Note: the PDK is modified. The flow below ran on IHP SG13G2 with a modified .lib file, in which the cells' delays, pin capacitances and power were randomly rescaled. The results are therefore not those of the original IHP SG13G2. The other PDK files (.lef, .gds, wire RC) are unchanged.

$ cat src/rtl/vga_fb_arbiter.sv
// vga_fb_arbiter: shares one single-port framebuffer between display line fetch (priority) and a pixel writer
module vga_fb_arbiter #(
  parameter int WORDS_PER_LINE = 80,
  parameter int ADDR_W         = 16,
  parameter int DATA_W         = 8,
  parameter int LINE_W         = 10,
  parameter int LB_AW          = 7
) (
  input  logic              clk,
  input  logic              rst,
  input  logic              line_req,
  input  logic [LINE_W-1:0] line_num,
  output logic              fetch_done,
  output logic              fetch_overrun,
  output logic              busy,
  input  logic              wr_valid,
  input  logic [ADDR_W-1:0] wr_addr,
  input  logic [DATA_W-1:0] wr_data,
  output logic              wr_ready,
  output logic              mem_req,
  output logic              mem_we,
  output logic [ADDR_W-1:0] mem_addr,
  output logic [DATA_W-1:0] mem_wdata,
  input  logic              mem_ack,
  input  logic [DATA_W-1:0] mem_rdata,
  output logic              lb_we,
  output logic [LB_AW-1:0]  lb_addr,
  output logic [DATA_W-1:0] lb_wdata
);
  localparam logic [1:0] S_IDLE  = 2'd0;
  localparam logic [1:0] S_FETCH = 2'd1;
  localparam logic [1:0] S_WRITE = 2'd2;
  logic [1:0]        state_q, state_d;
  logic              pending_q, pending_d;
  logic [ADDR_W-1:0] base_q, base_d;
  logic [LB_AW-1:0]  idx_q, idx_d;
  logic              lb_we_q, lb_we_d;
  logic [LB_AW-1:0]  lb_addr_q, lb_addr_d;
  logic [DATA_W-1:0] lb_wdata_q, lb_wdata_d;
  logic              done_q, done_d;
  logic              overrun_q, overrun_d;
  logic              last, collide;
  // next-state: a new line request always relatches the base; one arriving over an active or pending fetch aborts it via IDLE
  always_comb begin
    last       = idx_q == LB_AW'(WORDS_PER_LINE - 1);
    collide    = line_req && (pending_q || state_q == S_FETCH);
    state_d    = state_q;
    pending_d  = pending_q;
    base_d     = base_q;
    idx_d      = idx_q;
    lb_we_d    = 1'b0;
    lb_addr_d  = '0;
    lb_wdata_d = '0;
    done_d     = 1'b0;
    overrun_d  = overrun_q || collide;
    if (line_req) begin
      base_d    = ADDR_W'(line_num * WORDS_PER_LINE);
      pending_d = 1'b1;
    end
    case (state_q)
      S_IDLE: begin
        if (pending_d) begin
          state_d   = S_FETCH;
          pending_d = 1'b0;
          idx_d     = '0;
        end else if (wr_valid) begin
          state_d = S_WRITE;
        end
      end
      S_FETCH: begin
        if (collide) begin
          state_d = S_IDLE;
        end else if (mem_ack) begin
          lb_we_d    = 1'b1;
          lb_addr_d  = idx_q;
          lb_wdata_d = mem_rdata;
          idx_d      = idx_q + 1'b1;
          done_d     = last;
          state_d    = last ? S_IDLE : S_FETCH;
        end
      end
      S_WRITE: state_d = mem_ack ? S_IDLE : S_WRITE;
      default: state_d = S_IDLE;
    endcase
  end
  // state and output registers, cleared asynchronously
  always_ff @(posedge clk or posedge rst) begin
    if (rst) begin
      state_q    <= S_IDLE;
      pending_q  <= 1'b0;
      base_q     <= '0;
      idx_q      <= '0;
      lb_we_q    <= 1'b0;
      lb_addr_q  <= '0;
      lb_wdata_q <= '0;
      done_q     <= 1'b0;
      overrun_q  <= 1'b0;
    end else begin
      state_q    <= state_d;
      pending_q  <= pending_d;
      base_q     <= base_d;
      idx_q      <= idx_d;
      lb_we_q    <= lb_we_d;
      lb_addr_q  <= lb_addr_d;
      lb_wdata_q <= lb_wdata_d;
      done_q     <= done_d;
      overrun_q  <= overrun_d;
    end
  end
  assign mem_req       = state_q != S_IDLE;
  assign mem_we        = state_q == S_WRITE;
  assign mem_addr      = state_q == S_FETCH ? base_q + ADDR_W'(idx_q) : state_q == S_WRITE ? wr_addr : '0;
  assign mem_wdata     = state_q == S_WRITE ? wr_data : '0;
  assign wr_ready      = state_q == S_WRITE && mem_ack;
  assign busy          = state_q != S_IDLE || pending_q;
  assign fetch_done    = done_q;
  assign fetch_overrun = overrun_q;
  assign lb_we         = lb_we_q;
  assign lb_addr       = lb_addr_q;
  assign lb_wdata      = lb_wdata_q;
endmodule

$ cat config.mk
export PLATFORM = ihp-sg13g2
export DESIGN_NAME = vga_fb_arbiter
export DESIGN_NICKNAME = d
export VERILOG_FILES = /design/src/rtl/vga_fb_arbiter.sv
export SDC_FILE = /design/constraint.sdc
export NUM_CORES = 1
export LEC_CHECK = 0
export CORE_ASPECT_RATIO = 0.8
export CORE_MARGIN = 20
export CORE_UTILIZATION = 63
export DETAILED_ROUTE_END_ITERATION = 8
export DONT_BUFFER_PORTS = 1
export GPL_ROUTABILITY_DRIVEN = 0
export LIB_FILES = /design/modified/sg13g2_stdcell_typ_1p20V_25C.lib
export PLACE_DENSITY = 0.84
export SYNTH_ARGS = -nofsm -noshare
export SYNTH_HDL_FRONTEND = slang
export SYNTH_SLANG_ARGS = --single-unit
$ cat constraint.sdc
create_clock -name clk -period 0.9 [get_ports clk]
set_input_delay 0 -clock clk [delete_from_list [all_inputs] [get_ports clk]]
set_output_delay 0 -clock clk [all_outputs]
set_load 0.1 [all_outputs]
$ cat ihp-sg13g2_excerpts/config.mk
# Some lines of ihp-sg13g2/config.mk
# The design's config.mk overrides what is set with ?=.
export DONT_USE_CELLS += \
sg13g2_lgcp_1 \
sg13g2_sighold \
sg13g2_slgcp_1 \
sg13g2_dfrbp_2
export MIN_ROUTING_LAYER    ?= Metal2
export MAX_ROUTING_LAYER    ?= Metal5
$ cat ihp-sg13g2_excerpts/tech.lef
# Some lines of ihp-sg13g2/lef/sg13g2_tech.lef
LAYER Metal1
  TYPE ROUTING ;
  DIRECTION HORIZONTAL ;
  PITCH 0.42 ;
  WIDTH 0.16 ;
END Metal1
LAYER Metal2
  TYPE ROUTING ;
  DIRECTION VERTICAL ;
  PITCH 0.48 ;
  WIDTH 0.20 ;
END Metal2
LAYER Metal3
  TYPE ROUTING ;
  DIRECTION HORIZONTAL ;
  PITCH 0.42 ;
  WIDTH 0.20 ;
END Metal3
LAYER Metal4
  TYPE ROUTING ;
  DIRECTION VERTICAL ;
  PITCH 0.48 ;
  WIDTH 0.20 ;
END Metal4
LAYER Metal5
  TYPE ROUTING ;
  DIRECTION HORIZONTAL ;
  PITCH 0.42 ;
  WIDTH 0.20 ;
END Metal5
# Some lines of ihp-sg13g2/lef/sg13g2_stdcell.lef
SITE CoreSite
  CLASS CORE ;
  SIZE 0.48 BY 3.78 ;
END CoreSite
$ cat ihp-sg13g2_excerpts/setRC.tcl
# Some lines of ihp-sg13g2/setRC.tcl
# kohm/um and pF/um, for estimates until the routed wires are extracted.
set_layer_rc -layer Metal2 -resistance 2.53519E-03 -capacitance 1.69121E-04
set_layer_rc -layer Metal3 -resistance 1.54329E-03 -capacitance 1.82832E-04
set_layer_rc -layer Metal4 -resistance 6.31424E-04 -capacitance 1.66454E-04
set_layer_rc -layer Metal5 -resistance 6.84051E-04 -capacitance 8.57431E-05
set_wire_rc -signal -resistance 2.07259E-03 -capacitance 1.73072E-04
set_wire_rc -clock -resistance 2.48603E-03 -capacitance 1.44812E-04
$ cat ihp-sg13g2_excerpts/modified/cells.lib
/* modified .lib: these are not the original PDK's values */
/* Excerpt of the modified library that the flow read. It holds, for a selection of cell families,
   the type with the most total area after synthesis of run 1. Some cells of the worst setup path
   after synthesis of run 1 are included. Delay tables are given for some arcs of that path, cut to
   the rows and columns near its slews and loads. Of an arc's conditions, only those that set its
   delay on the path are kept. The other tables are samples, cut to their first index points.
   Everything else is left out. */
/* /design/modified/sg13g2_stdcell_typ_1p20V_25C.lib (modified) */
library (sg13g2_stdcell_typ_1p20V_25C) {
  delay_model : table_lookup;
  capacitive_load_unit (1,pf);
  leakage_power_unit : "1pW";
  time_unit : "1ns";
  voltage_unit : "1V";
  nom_voltage : 1.2;
  power_lut_template (POWER_7x7ds1) {
    variable_1 : input_transition_time;
    variable_2 : total_output_net_capacitance;
  }
  lu_table_template (TIMING_DELAY_7x7ds1) {
    variable_1 : input_net_transition;
    variable_2 : total_output_net_capacitance;
  }
  power_lut_template (passive_POWER_7x1ds1) {
    variable_1 : input_transition_time;
  }
  cell (sg13g2_a221oi_1) {
    area : 14.5152;
    pin (Y) {
      direction : "output";
      function : "!((A1*A2)+(B1*B2)+C1)";
      timing () {
        related_pin : "B2";
        timing_sense : negative_unate;
        timing_type : combinational;
        when : "(A1 * !A2 * B1 * !C1)";
        cell_fall (TIMING_DELAY_7x7ds1) {
          index_1 ("0.0186, 0.0966");
          index_2 ("0.001, 0.0234, 0.039");
          values ( \
            "0.0289343, 0.0838431, 0.121192", \
            "0.0464039, 0.10563, 0.14327" \
          );
        }
      }
    }
    pin (A1) {
      direction : "input";
      capacitance : 0.00231391;
    }
    pin (A2) {
      direction : "input";
      capacitance : 0.00234193;
    }
    pin (B1) {
      direction : "input";
      capacitance : 0.00228113;
    }
    pin (B2) {
      direction : "input";
      capacitance : 0.00235606;
    }
    pin (C1) {
      direction : "input";
      capacitance : 0.0022276;
    }
  }
  cell (sg13g2_a22oi_1) {
    area : 10.8486;
    cell_leakage_power : 127.756;
    pin (Y) {
      direction : "output";
      function : "!((A1*A2)+(B1*B2))";
    }
    pin (A1) {
      direction : "input";
      capacitance : 0.00242082;
    }
    pin (A2) {
      direction : "input";
      capacitance : 0.00241464;
    }
    pin (B1) {
      direction : "input";
      capacitance : 0.00236954;
    }
    pin (B2) {
      direction : "input";
      capacitance : 0.002352;
    }
  }
  cell (sg13g2_and2_1) {
    area : 9.072;
    cell_leakage_power : 111.464;
    pin (X) {
      direction : "output";
      function : "(A*B)";
      internal_power () {
        related_pin : "B";
        rise_power (POWER_7x7ds1) {
          index_1 ("0.0186, 0.0966, 0.174");
          index_2 ("0.001, 0.0234");
          values ( \
            "0.0121578, 0.012784", \
            "0.0117742, 0.0123348", \
            "0.0117044, 0.0121716" \
          );
        }
      }
    }
    pin (A) {
      direction : "input";
      capacitance : 0.00289852;
    }
    pin (B) {
      direction : "input";
      capacitance : 0.00289118;
    }
  }
  cell (sg13g2_and2_2) {
    area : 10.8864;
    pin (X) {
      direction : "output";
      function : "(A*B)";
      timing () {
        related_pin : "B";
        timing_sense : positive_unate;
        timing_type : combinational;
        cell_rise (TIMING_DELAY_7x7ds1) {
          index_1 ("0.0186, 0.0966, 0.174");
          index_2 ("0.001, 0.0468");
          values ( \
            "0.0578757, 0.110026", \
            "0.0803906, 0.133014", \
            "0.0968874, 0.150686" \
          );
        }
      }
    }
    pin (A) {
      direction : "input";
      capacitance : 0.00289405;
    }
    pin (B) {
      direction : "input";
      capacitance : 0.00291067;
    }
  }
  cell (sg13g2_buf_1) {
    area : 7.2576;
    cell_leakage_power : 105.904;
    pin (X) {
      direction : "output";
      function : "A";
    }
    pin (A) {
      direction : "input";
      capacitance : 0.00181071;
    }
  }
  cell (sg13g2_buf_16) {
    area : 45.36;
    pin (X) {
      direction : "output";
      function : "A";
      timing () {
        related_pin : "A";
        timing_sense : positive_unate;
        timing_type : combinational;
        cell_rise (TIMING_DELAY_7x7ds1) {
          index_1 ("0.0186, 0.0966");
          index_2 ("0.001, 0.3744, 0.624");
          values ( \
            "0.0341415, 0.0792646, 0.106142", \
            "0.0571021, 0.102953, 0.129774" \
          );
        }
      }
    }
    pin (A) {
      direction : "input";
      capacitance : 0.0136399;
    }
  }
  cell (sg13g2_dfrbpq_1) {
    area : 48.9888;
    cell_leakage_power : 367.572;
    pin (Q) {
      direction : "output";
      function : "IQ";
      timing () {
        related_pin : "CLK";
        timing_sense : non_unate;
        timing_type : rising_edge;
        cell_rise (TIMING_DELAY_7x7ds1) {
          index_1 ("0.0186, 0.0966");
          index_2 ("0.001, 0.0234");
          values ( \
            "0.140681, 0.1994", \
            "0.174495, 0.233732" \
          );
        }
      }
    }
    pin (CLK) {
      direction : "input";
      capacitance : 0.0026035;
      internal_power () {
        rise_power (passive_POWER_7x1ds1) {
          index_1 ("0.0186, 0.0966");
          values ( \
            "0.0107154, 0.0103407" \
          );
        }
      }
    }
    pin (D) {
      direction : "input";
      capacitance : 0.00133444;
    }
    pin (RESET_B) {
      direction : "input";
      capacitance : 0.00478146;
    }
    ff (IQ,IQN) {
      clear : "RESET_B'";
      clocked_on : "CLK";
      next_state : "D";
    }
  }
  cell (sg13g2_inv_1) {
    area : 5.4432;
    cell_leakage_power : 38.432;
    pin (Y) {
      direction : "output";
      function : "!(A)";
      timing () {
        related_pin : "A";
        timing_sense : negative_unate;
        timing_type : combinational;
        cell_rise (TIMING_DELAY_7x7ds1) {
          index_1 ("0.0186, 0.0966");
          index_2 ("0.001, 0.0234");
          values ( \
            "0.0115162, 0.0475423", \
            "0.0223067, 0.0713322" \
          );
        }
      }
    }
    pin (A) {
      direction : "input";
      capacitance : 0.00266673;
    }
  }
  cell (sg13g2_mux2_1) {
    area : 18.144;
    cell_leakage_power : 169.974;
    pin (X) {
      direction : "output";
      function : "(!S*A0)+(S*A1)";
      timing () {
        related_pin : "A0";
        timing_sense : positive_unate;
        timing_type : combinational;
        cell_rise (TIMING_DELAY_7x7ds1) {
          index_1 ("0.0186, 0.0966, 0.174");
          index_2 ("0.001, 0.0234");
          values ( \
            "0.0629876, 0.119291", \
            "0.0913016, 0.14787", \
            "0.110569, 0.16785" \
          );
        }
      }
    }
    pin (A0) {
      direction : "input";
      capacitance : 0.0025303;
    }
    pin (A1) {
      direction : "input";
      capacitance : 0.002625;
    }
    pin (S) {
      direction : "input";
      capacitance : 0.00459578;
    }
  }
  cell (sg13g2_nand2_1) {
    area : 7.2576;
    cell_leakage_power : 102.369;
    pin (Y) {
      direction : "output";
      function : "!(A*B)";
      timing () {
        related_pin : "A";
        timing_sense : negative_unate;
        timing_type : combinational;
        cell_rise (TIMING_DELAY_7x7ds1) {
          index_1 ("0.0186, 0.0966, 0.174");
          index_2 ("0.001, 0.0234");
          values ( \
            "0.0127221, 0.0486418", \
            "0.0244751, 0.0725273", \
            "0.0303404, 0.0914525" \
          );
        }
      }
    }
    pin (A) {
      direction : "input";
      capacitance : 0.00236646;
    }
    pin (B) {
      direction : "input";
      capacitance : 0.00244206;
    }
  }
  cell (sg13g2_nor2_1) {
    area : 7.2576;
    cell_leakage_power : 78.7773;
    pin (Y) {
      direction : "output";
      function : "!(A+B)";
    }
    pin (A) {
      direction : "input";
      capacitance : 0.0022501;
    }
    pin (B) {
      direction : "input";
      capacitance : 0.0021601;
    }
  }
  cell (sg13g2_nor4_2) {
    area : 21.7728;
    pin (Y) {
      direction : "output";
      function : "!(A+B+C+D)";
      timing () {
        related_pin : "B";
        timing_sense : negative_unate;
        timing_type : combinational;
        cell_rise (TIMING_DELAY_7x7ds1) {
          index_1 ("0.0186, 0.0966");
          index_2 ("0.001, 0.0468, 0.078");
          values ( \
            "0.102146, 0.365961, 0.543094", \
            "0.126501, 0.391592, 0.569079" \
          );
        }
      }
    }
    pin (A) {
      direction : "input";
      capacitance : 0.00426157;
    }
    pin (B) {
      direction : "input";
      capacitance : 0.0042307;
    }
    pin (C) {
      direction : "input";
      capacitance : 0.00419732;
    }
    pin (D) {
      direction : "input";
      capacitance : 0.00409514;
    }
  }
  cell (sg13g2_o21ai_1) {
    area : 9.072;
    cell_leakage_power : 78.5168;
    pin (Y) {
      direction : "output";
      function : "!((A1+A2)*B1)";
      timing () {
        related_pin : "A2";
        timing_sense : negative_unate;
        timing_type : combinational;
        cell_rise (TIMING_DELAY_7x7ds1) {
          index_1 ("0.0186, 0.0966, 0.174");
          index_2 ("0.0648, 0.108, 0.18");
          values ( \
            "0.425942, 0.677666, 1.0973", \
            "0.456625, 0.708929, 1.12852", \
            "0.486613, 0.738911, 1.1588" \
          );
        }
      }
    }
    pin (A1) {
      direction : "input";
      capacitance : 0.00367499;
    }
    pin (A2) {
      direction : "input";
      capacitance : 0.00364125;
    }
    pin (B1) {
      direction : "input";
      capacitance : 0.0034985;
    }
  }
  cell (sg13g2_or2_1) {
    area : 9.072;
    cell_leakage_power : 118.342;
    pin (X) {
      direction : "output";
      function : "(A+B)";
      timing () {
        related_pin : "A";
        timing_sense : positive_unate;
        timing_type : combinational;
        cell_rise (TIMING_DELAY_7x7ds1) {
          index_1 ("0.0186, 0.0966");
          index_2 ("0.001, 0.0234, 0.039");
          values ( \
            "0.0450934, 0.0978728, 0.132619", \
            "0.0748243, 0.128022, 0.162811" \
          );
        }
      }
    }
    pin (A) {
      direction : "input";
      capacitance : 0.00199969;
    }
    pin (B) {
      direction : "input";
      capacitance : 0.00186067;
    }
  }
  cell (sg13g2_xnor2_1) {
    area : 14.5152;
    cell_leakage_power : 183.081;
    pin (Y) {
      direction : "output";
      function : "!(A^B)";
      timing () {
        related_pin : "B";
        timing_sense : non_unate;
        timing_type : combinational;
        cell_fall (TIMING_DELAY_7x7ds1) {
          index_1 ("0.0186, 0.0966, 0.174");
          index_2 ("0.001, 0.0234");
          values ( \
            "0.0383818, 0.126083", \
            "0.0621282, 0.159682", \
            "0.0766571, 0.188307" \
          );
        }
      }
      internal_power () {
        related_pin : "B";
        rise_power (POWER_7x7ds1) {
          index_1 ("0.0186, 0.0966, 0.174");
          index_2 ("0.001, 0.0234");
          values ( \
            "0.0116934, 0.0116448", \
            "0.0111977, 0.0114294", \
            "0.0112059, 0.0114499" \
          );
        }
      }
    }
    pin (A) {
      direction : "input";
      capacitance : 0.00562179;
    }
    pin (B) {
      direction : "input";
      capacitance : 0.00508831;
    }
  }
}
The following results are with the modified .lib, not the original.
# Yosys cells after proc, flatten, opt, wreduce, memory -nomap -nowiden
# Index checks and enable logic that the tools add are counted.
[word_totals]
elab_cells = 58
regBits = 40
input_bits = 47
out_inout_bits = 46
[classes]
n_addsub = 2
n_reduce_logical = 10
n_mul = 1
n_eq_ne = 8
n_mux = 28
[ops]
columns = ["cell", "n"]
rows = [
  ["$mux W7", 6],
  ["$mux W16", 2],
  ["$mux W8", 4],
  ["$add A16 B7 Y16", 1],
  ["$pmux W7 S2", 1],
  ["$mul A10 B3 Y12 const B", 1],
  ["$mux W2", 5],
  ["$mux W1", 9],
  ["$add A7 B1 Y7 const B", 1],
  ["$eq A7 B7 Y1 const B", 1],
  ["$ne A2 B2 Y1 const B", 3],
  ["$ne A3 B3 Y1 const B", 2],
  ["$pmux W2 S3", 1],
  ["$reduce_and A4 Y1", 1],
  ["$reduce_bool A2 Y1", 2],
  ["$logic_or A1 B1 Y1", 3],
  ["$eq A2 B1 Y1 const B", 1],
  ["$eq A2 B2 Y1 const B", 1],
  ["$logic_and A1 B1 Y1", 2],
  ["$logic_not A2 Y1", 1],
  ["$reduce_and A2 Y1", 1],
]

# Depth between registers and ports, before layout
# Gate-level depths: netlist of run 1.
[logic_depth]
depth_word = 5
mapped_depth = 7
depth_no_buf = 5

# Worst setup path before layout of run 1
# No wires, ideal clock.
[synth_path]
kind = "reg-to-output"
from = "register idx_q[4]"
to = "output mem_addr[11]"
stages_incl_launch_ff = 8
path_buffers = 2
required_time_ns = 0.900
arrival_time_ns = 1.276
slack_ns = -0.376
cell_sequence = "dfrbpq_1 > buf_16 > and2_2 > a221oi_1 > buf_4 > nor4_2 > xnor2_1 > o21ai_1"
[synth_via]
elab_chain_cells = 2
[synth_rtl]
columns = ["element", "line_no", "text"]
rows = [
  ["start: declaration", "36", "logic [LB_AW-1:0] idx_q, idx_d;"],
  ["start signal: assignment", "102", "idx_q <= idx_d;"],
  ["$add A16 B7 Y16", "112", "assign mem_addr = state_q == S_FETCH ? base_q + ADDR_W'(idx_q) : state_q == S_WRITE ? wr_addr : '0;"],
  ["$mux W16", "112", ""],
  ["end: declaration", "22", "output logic [ADDR_W-1:0] mem_addr,"],
]
# No other way between the ends.

# Worst setup path in the final report of run 1
[layout_path]
from = "register idx_q[6]"
to = "output mem_addr[14]"
# Same word-level chain as after synthesis.

# The excerpt's cells in the synthesized netlist of run 1
[synth_cells_by_type]
columns = ["lib_cell", "n", "area_um2"]
rows = [
  ["dfrbpq_1", 40, 1959.6],
  ["xnor2_1", 21, 304.8],
  ["and2_1", 31, 281.2],
  ["nor2_1", 28, 203.2],
  ["o21ai_1", 20, 181.4],
  ["mux2_1", 8, 145.2],
  ["a22oi_1", 13, 141.0],
  ["buf_1", 18, 130.6],
  ["inv_1", 24, 130.6],
  ["nand2_1", 18, 130.6],
  ["a221oi_1", 5, 72.6],
  ["buf_16", 1, 45.4],
  ["or2_1", 5, 45.4],
  ["nor4_2", 1, 21.8],
  ["and2_2", 1, 10.9],
  ["other types (14)", 78, 849.1],
  ["total", 312, 4653.4],
]

# Cell delays on the worst setup path before layout of run 1
# No wires, ideal clock.
[synth_path_start]
kind = "reg-to-output"
launch_clock_arrival_ns = 0.0000
[synth_path_arcs]
columns = ["lib_cell", "arc", "edges", "in_slew_ns", "output_load_pF", "arc_delay_ns"]
rows = [
  ["dfrbpq_1", "CLK to Q", "rise to rise", 0.0000, 0.0139, 0.1663],
  ["buf_16", "A to X", "rise to rise", 0.0599, 0.0262, 0.0494],
  ["and2_2", "B to X", "rise to rise", 0.0137, 0.0103, 0.0670],
  ["a221oi_1", "B2 to Y", "rise to fall", 0.0272, 0.0028, 0.0354],
  ["buf_4", "A to X", "fall to fall", 0.0404, 0.0173, 0.0514],
  ["nor4_2", "B to Y", "fall to rise", 0.0177, 0.0140, 0.1767],
  ["xnor2_1", "B to Y", "rise to fall", 0.1712, 0.0034, 0.0882],
  ["o21ai_1", "A2 to Y", "fall to rise", 0.0450, 0.1000, 0.6416],
]
[synth_capture]
arrival_time_ns = 1.2759
required_time_ns = 0.9000
slack_ns = -0.3759

The following results are with the modified .lib, not the original.
==> reports/metrics.csv, run 1 <==
metric,value,unit
Slowest Stage Delay on Critical Path,0.21,ns
crit share post-route,1.018,
top-level I/O count,93,
hpwl dp,7819,um
Sink Count,40,
Clock Latency Late Sink,0.12,ns
fin cells,379,
Ys Warns,1,
Post-Syn Area,4654,sq um
share of layout cells above drive strength 1,0.1346,
initial antenna violation count,0,
Critical Path RT,0.90,ns
final setup margin,-0.01608,ns
TritonCTS clock tree,done,
CORE AREA,6860,sq um
PwrDens,1155,nW/um^2
wl on Metal2,5360,um
register area share after synthesis,0.4211,
"Arr. time, crit path",0.92,ns
maxcap violations,0,
die span in x,136.1,um
final setup TNS,-0.03455,ns
Antenna Violating Nets Remaining,0,
cell family with most CP delay,simple AND/OR/NAND/NOR gates,
Die ar.,15910,sq um
post-synthesis compound-gate area fraction,0.1282,
Hold Crit Class,in -> reg,
largest net degree at the start of global routing,20,
Worst-path clk slew,0.03,ns
gate count of the mapped netlist,312,
distinct cell type count after synthesis,29,
root buf cell,buf_4,
Worst setup EP type,output pin,
first-pass GRT wire length,15830,um
leakage power,0.1075,uW
Initial Util,0.6784,
net switching power,2463,uW
Slew Limit Fails,0,
Port-buffer cells,0,
CP max-delay cell,dfrbpq_1,
antenna cells,0,
syn nets,359,
fin nets,421,
#FFs+latches synth,40,
cell mode on critical path,buf_2,
clock power share,0.127,
WL Metal4,441,um
Rows,19,
Detail Route Metal3 WL,4861,um
DRT Pass-1 Iters,4,
GRT Resource Usage Total,0.08887,
XOR/XNOR Fraction of Synth Area,0.08110,
kind of critical path,reg -> out,
VDD IR-drop max,16.01,mV
syn_area_per_cell,14.92,sq um
mux contribution to synthesized area,0.04367,
WL final,10660,um
worst relative slew slack,0.8440,
vias in the first global route,2303,
Placed Cells,339,
Buf/Inv on CP,3,
failing checks,"negative hold slack, negative setup slack",
clock tree buffer depth,2,
Avg WL per Cell,28.13,um
f_max,1092,MHz
minimum clock period after layout,0.9161,ns
synthesis-to-finish area growth,18.83,%
worst slew pin tran,0.3911,ns
worst hold slack,-0.0009723,ns
drt drc,0,
max-fanout violation count,0,
total CTS buffers,9,
H-tree depth,3,
crit path launch type,flip-flop,
top fanout value on the critical path,5,
simple-gate share of the synthesized area,0.2538,
final hold vios,1,
vias,2408,
Finish-stage setup viols,3,
Sw Ratio,0.3854,
largest family of logic cells by synthesized area,simple AND/OR/NAND/NOR gates,
chip height,116.9,um
RSZ-0062 raised after global routing,yes,
Congestion Overflow GR,0,
Gate power share,0.414,
initial DRC count,153,
tap cells,0,
status,finished with violations,
Clock Skews,0.003171,ns
Avg Vias per Cell,6.354,
share of power burned in registers,0.459,
cells along the critical path,"nor2_2, nor4_2, buf_2, buf_2, mux2_2, nand2b_1, buf_8",
Pint,3927,uW
## synth_stat cells
master | number | share of area
nand3b_1 | 2 | 0.0055
mux2_2 | 1 | 0.0043
xnor2_1 | 21 | 0.066
nor4_2 | 1 | 0.0047
buf_1 | 18 | 0.028
dfrbpq_1 | 40 | 0.42
nor2_1 | 28 | 0.044
or4_1 | 1 | 0.0031
nand2b_1 | 6 | 0.012
nor3_1 | 15 | 0.029
mux4_1 | 1 | 0.0082
a221oi_1 | 5 | 0.016
nor2b_1 | 6 | 0.012
inv_1 | 24 | 0.028
a21o_1 | 8 | 0.022
xor2_1 | 5 | 0.016
o21ai_1 | 20 | 0.039
nand4_1 | 7 | 0.016
mux2_1 | 8 | 0.031
nand2_1 | 18 | 0.028
or2_1 | 5 | 0.0097
and2_2 | 1 | 0.0023
buf_16 | 1 | 0.0097
nand3_1 | 8 | 0.016
nor4_1 | 5 | 0.012
a22oi_1 | 13 | 0.030
and2_1 | 31 | 0.060
a21oi_1 | 11 | 0.021
buf_4 | 2 | 0.0062
## state kept, by name, summed over array words and instances, names as in the netlist
name           flops
lb_we              1
base_q            12
idx_q              7
lb_addr            7
state_q            2
fetch_overrun      1
pending_q          1
lb_wdata           8
fetch_done         1
## timing repair
item / in CTS / in global routing
endpoints found under the hold margin: 15 / 0
resized for setup: 22 / 12
pin swaps: 9 / 11
setup buffers: 8 / 3
hold buffers: 15 / 0
gates cloned: 0 / 0
setup endpoints to repair: 9 / 24
## area by class of cell
cell class,count,area (sq um)
multi-input combinational,227,2406
sequential,40,1965
fill,250,1330
timing repair buffer,72,845.5
clock buffer,16,181.4
inverter,24,132.5
## metal layers
metal   track usage  vias up  part of all wire
Metal1            -     1217                 -
Metal2       0.2214     1103              0.50
Metal3       0.1403       88              0.46
Metal4     0.002018        0             0.041
Metal5            0        -                 0
## power by group through the flow
stage	clock network (uW)	logic (uW)	registers, uW
6_report	813	2640	2930
5_1_grt	894	2750	2950
4_1_cts	825	2580	2930
3_5_place_dp	0	2290	2950
3_3_place_gp	0	2260	2930
2_1_floorplan	0	1940	2890
## cell usage in the layout (no fill, tap or decap), types with 2 or more instances in the layout
master         Yosys  routed
a21o_1             8       8
a21oi_1           11      11
a221oi_1           5       5
a22oi_1           13      13
and2_1            31      31
buf_1             18      36
buf_2              0      18
buf_4              2      10
buf_8              0       9
dfrbpq_1          40      37
dfrbpq_2           0       3
dlygate4sd3_1      0      15
inv_1             24      23
mux2_1             8       8
nand2_1           18      18
nand2b_1           6       6
nand3_1            8       8
nand3b_1           2       2
nand4_1            7       7
nor2_1            28      26
nor2_2             0       2
nor2b_1            6       5
nor3_1            15      13
nor3_2             0       2
nor4_1             5       3
nor4_2             1       3
o21ai_1           20      20
or2_1              5       5
xnor2_1           21      21
xor2_1             5       5
## worst paths after layout
check,from,to,slack (ns),cells past startpoint
worst min-delay path,line_num[1],base_q[5],-0.001,1
min in group asynchronous,rst,lb_wdata[1],0.05,1
worst min register to register,fetch_overrun,fetch_overrun,0.22,1
worst max-delay path,idx_q[6],mem_addr[14],-0.02,7
worst max register to register,state_q[0],idx_q[1],0.08,7
max in group asynchronous,rst,lb_addr[4],0.55,3
## stage by stage
stage / area (sq um) / util / setup WS (ns) / total power [uW] / hold WS [ns]
finish: 5530 / 0.8061 / -0.01608 / 6390 / -0.0009723
global route: 5530 / 0.8061 / -0.07384 / 6598 / -0.001933
CTS: 5461 / 0.7961 / -0.03340 / 6333 / 0.002039
detailed placement: 4844 / 0.7062 / 0.03601 / 5240 / 0.06555
global placement: 4844 / 0.7062 / 0.07166 / 5195 / 0.06554
floorplan: 4667 / - / -0.3297 / 4836 / 0.06488
## worst reg2reg max path, stage delays in order, from the launching register on
cell and delay [ns]:
dfrbpq_1 0.20, nand2b_1 0.06, nor3_1 0.09, buf_2 0.09, buf_1 0.08, and2_1 0.08, xnor2_1 0.08, nor2_1 0.04
## cell families after synthesis
logic type	count (synthesis)
buffers and inverters	45
AOI/OAI and AO/OA	57
xor gates and xnor gates	26
and+or+nand+nor	134
muxes	10
DFF	40
Note: power is estimated with default switching activity, not from simulation.
==> run 2, diff against run 1 <==
--- a/config.mk
+++ b/config.mk
@@ -5,7 +5,7 @@
 export SDC_FILE = /design/constraint.sdc
 export NUM_CORES = 1
 export LEC_CHECK = 0
-export CORE_ASPECT_RATIO = 0.8
+export CORE_ASPECT_RATIO = 0.9
 export CORE_MARGIN = 20
 export CORE_UTILIZATION = 63
 export DETAILED_ROUTE_END_ITERATION = 8
The following results are with the modified .lib, not the original.
==> reports/metrics.csv, run 2 (synthesized netlist as in run 1, its figures left out) <==
metric,value,unit,change
crit path launch type,flip-flop,,
drt drc,0,,unchanged
"Arr. time, crit path",0.96,ns,+0.04 ns
Sink Count,40,,unchanged
worst slew pin tran,0.3905,ns,-0.0005293 ns
Top reg by flops,base_q,,
Hold Crit Class,in -> reg,,
cell mode on critical path,buf_2,,
f_max,1043,MHz,-4.4%
status,finished with violations,,
PwrDens,1143,nW/um^2,-1.1%
Die ar.,15870,sq um,-0.21%
VDD IR-drop max,16.56,mV,+3.4%
first-pass GRT wire length,16770,um,+5.9%
crit share post-route,1.065,,+0.04695
WL final,10930,um,+2.5%
Slew Limit Fails,0,,unchanged
tap cells,0,,unchanged
kind of critical path,reg -> out,,
share of layout cells above drive strength 1,0.1289,,-0.005699
failing checks,negative setup slack,,
root buf cell,buf_4,,
Finish-stage setup viols,4,,+1
minimum clock period after layout,0.9583,ns,+0.04226 ns
Initial Util,0.6822,,+0.003789
"Design Area, Final",5628,sq um,+1.8%
vias,2495,,+3.6%
die span in x,130.6,um,-4.0%
CP max-delay cell,dfrbpq_2,,
placed inst area,4863,sq um,+0.37%
Buf/Inv on CP,6,,+3
worst relative slew slack,0.8442,,about the same
Antenna Violating Nets Remaining,0,,unchanged
Critical Path RT,0.90,ns,about the same
GRT Resource Usage Total,0.09661,,+0.007742
hpwl dp,7665,um,-2.0%
Rows,20,,+1
CORE AREA,6822,sq um,-0.56%
Detail Route Metal3 WL,5012,um,+3.1%
top-level I/O count,93,,unchanged
max reg flops,12,,unchanged
max-fanout violation count,0,,unchanged
H-tree depth,3,,unchanged
DRT Pass-1 Iters,4,,unchanged
cells along the critical path,"buf_2, and2_1, a221oi_1, buf_2, nor4_2, buf_2, buf_2, buf_1, mux2_2, nand2b_1, buf_8",,
Clock Skews,0.003818,ns,+0.0006467 ns
initial antenna violation count,0,,unchanged
vias in the first global route,2384,,+3.5%
"most common cell after layout, fill and taps aside",buf_1,,
Port-buffer cells,0,,unchanged
synthesis-to-finish area growth,20.94,%,
Worst setup EP type,output pin,,
fillers,246,,-1.6%
TritonCTS clock tree,done,,
most frequent cells in the layout,"41 x buf_1, 33 x dfrbpq_1, 31 x and2_1",,
leakage power,0.1014,uW,-5.6%
Slowest Stage Delay on Critical Path,0.17,ns,-0.04 ns
largest net degree at the start of global routing,20,,unchanged
maxcap violations,0,,unchanged
post-place setup slack,0.06007,ns,+0.02407 ns
chip height,121.5,um,+4.0%
top fanout value on the critical path,4,,-1
total CTS buffers,9,,unchanged
fin nets,430,,+2.1%
wl on Metal2,5313,um,-0.88%
Clock Latency Late Sink,0.12,ns,about the same
RSZ-0062 raised after global routing,yes,,
final hold vios,0,,-1
Congestion Overflow GR,0,,unchanged
Avg WL per Cell,28.18,um,+0.16%
antenna cells,0,,unchanged
WL Metal4,602,um,+37%
clock tree buffer depth,2,,unchanged
Avg Vias per Cell,6.430,,+1.2%
final setup margin,-0.05834,ns,-0.04226 ns
Worst-path clk slew,0.03,ns,about the same
cell family with most CP delay,buffers and inverters,,
initial DRC count,128,,-16%
==> run 2: final cells by class <==
| class | count | area [sq um] | share of cell area |
|---|---|---|---|
| multi-input combinational | 227 | 2397 | 0.4259 |
| timing repair buffer | 81 | 947.1 | 0.1683 |
| inverter | 24 | 130.6 | 0.02321 |
| clock buffer | 16 | 181.4 | 0.03224 |
| sequential | 40 | 1972 | 0.3504 |
==> run 2: path summary, 6_finish.rpt <==
kind,start,endpoint,slack (ns),depth (start not counted)
worst min-delay path,line_req,state_q[1],0.005,3
max in group asynchronous,rst,idx_q[2],0.60,3
worst max register to register,state_q[1],idx_q[6],0.06,6
worst min register to register,fetch_overrun,fetch_overrun,0.22,1
min in group asynchronous,rst,base_q[4],0.06,1
worst max-delay path,base_q[5],mem_addr[14],-0.06,11
==> run 2: stage by stage <==
| stage | utilization | hold WS, ns | power [uW] | TNS, ns | instances |
|---|---|---|---|---|---|
| 3_3_place_gp | 0.7128 | 0.06522 | 5219 | 0 | 341 |
| 5_1_grt | 0.8250 | 0.005511 | 6660 | -0.6017 | 388 |
| 4_1_cts | 0.8165 | 0.0009238 | 6358 | -0.001737 | 385 |
| 3_5_place_dp | 0.7128 | 0.06616 | 5257 | 0 | 341 |
| 2_1_floorplan | - | 0.06488 | 4836 | -2.217 | 312 |
| 6_report | 0.8250 | 0.005474 | 6434 | -0.06760 | 388 |
==> run 2: layer usage <==
| layer | vias up | track usage | part of all wire |
|---|---|---|---|
| Metal1 | 1229 | - | - |
| Metal2 | 1152 | 0.2502 | 0.49 |
| Metal3 | 112 | 0.1484 | 0.46 |
| Metal4 | 2 | 0.004368 | 0.055 |
| Metal5 | - | 0 | 0.00037 |
==> run 2: worst reg2reg max path, stage by stage (launching register included) <==
cell and delay, ns:
dfrbpq_2 0.18, nand2b_2 0.08, nor4_1 0.12, buf_1 0.09, nand3_1 0.08, xnor2_1 0.10
nor2_1 0.07
==> run 2: what timing repair did <==
item,CTS,global route
gates resized for setup,21,8
hold buffers,21,0
setup buffers,7,3
hold endpoints to repair,18,0
endpoints found under the setup margin,9,29
pin swaps,5,7
==> run 2: power by group <==
part	switching, uW	internal (uW)	total (uW)
clock	380	438	818
combinational	1810	886	2700
sequential	295	2620	2920
total	2490	3950	6430
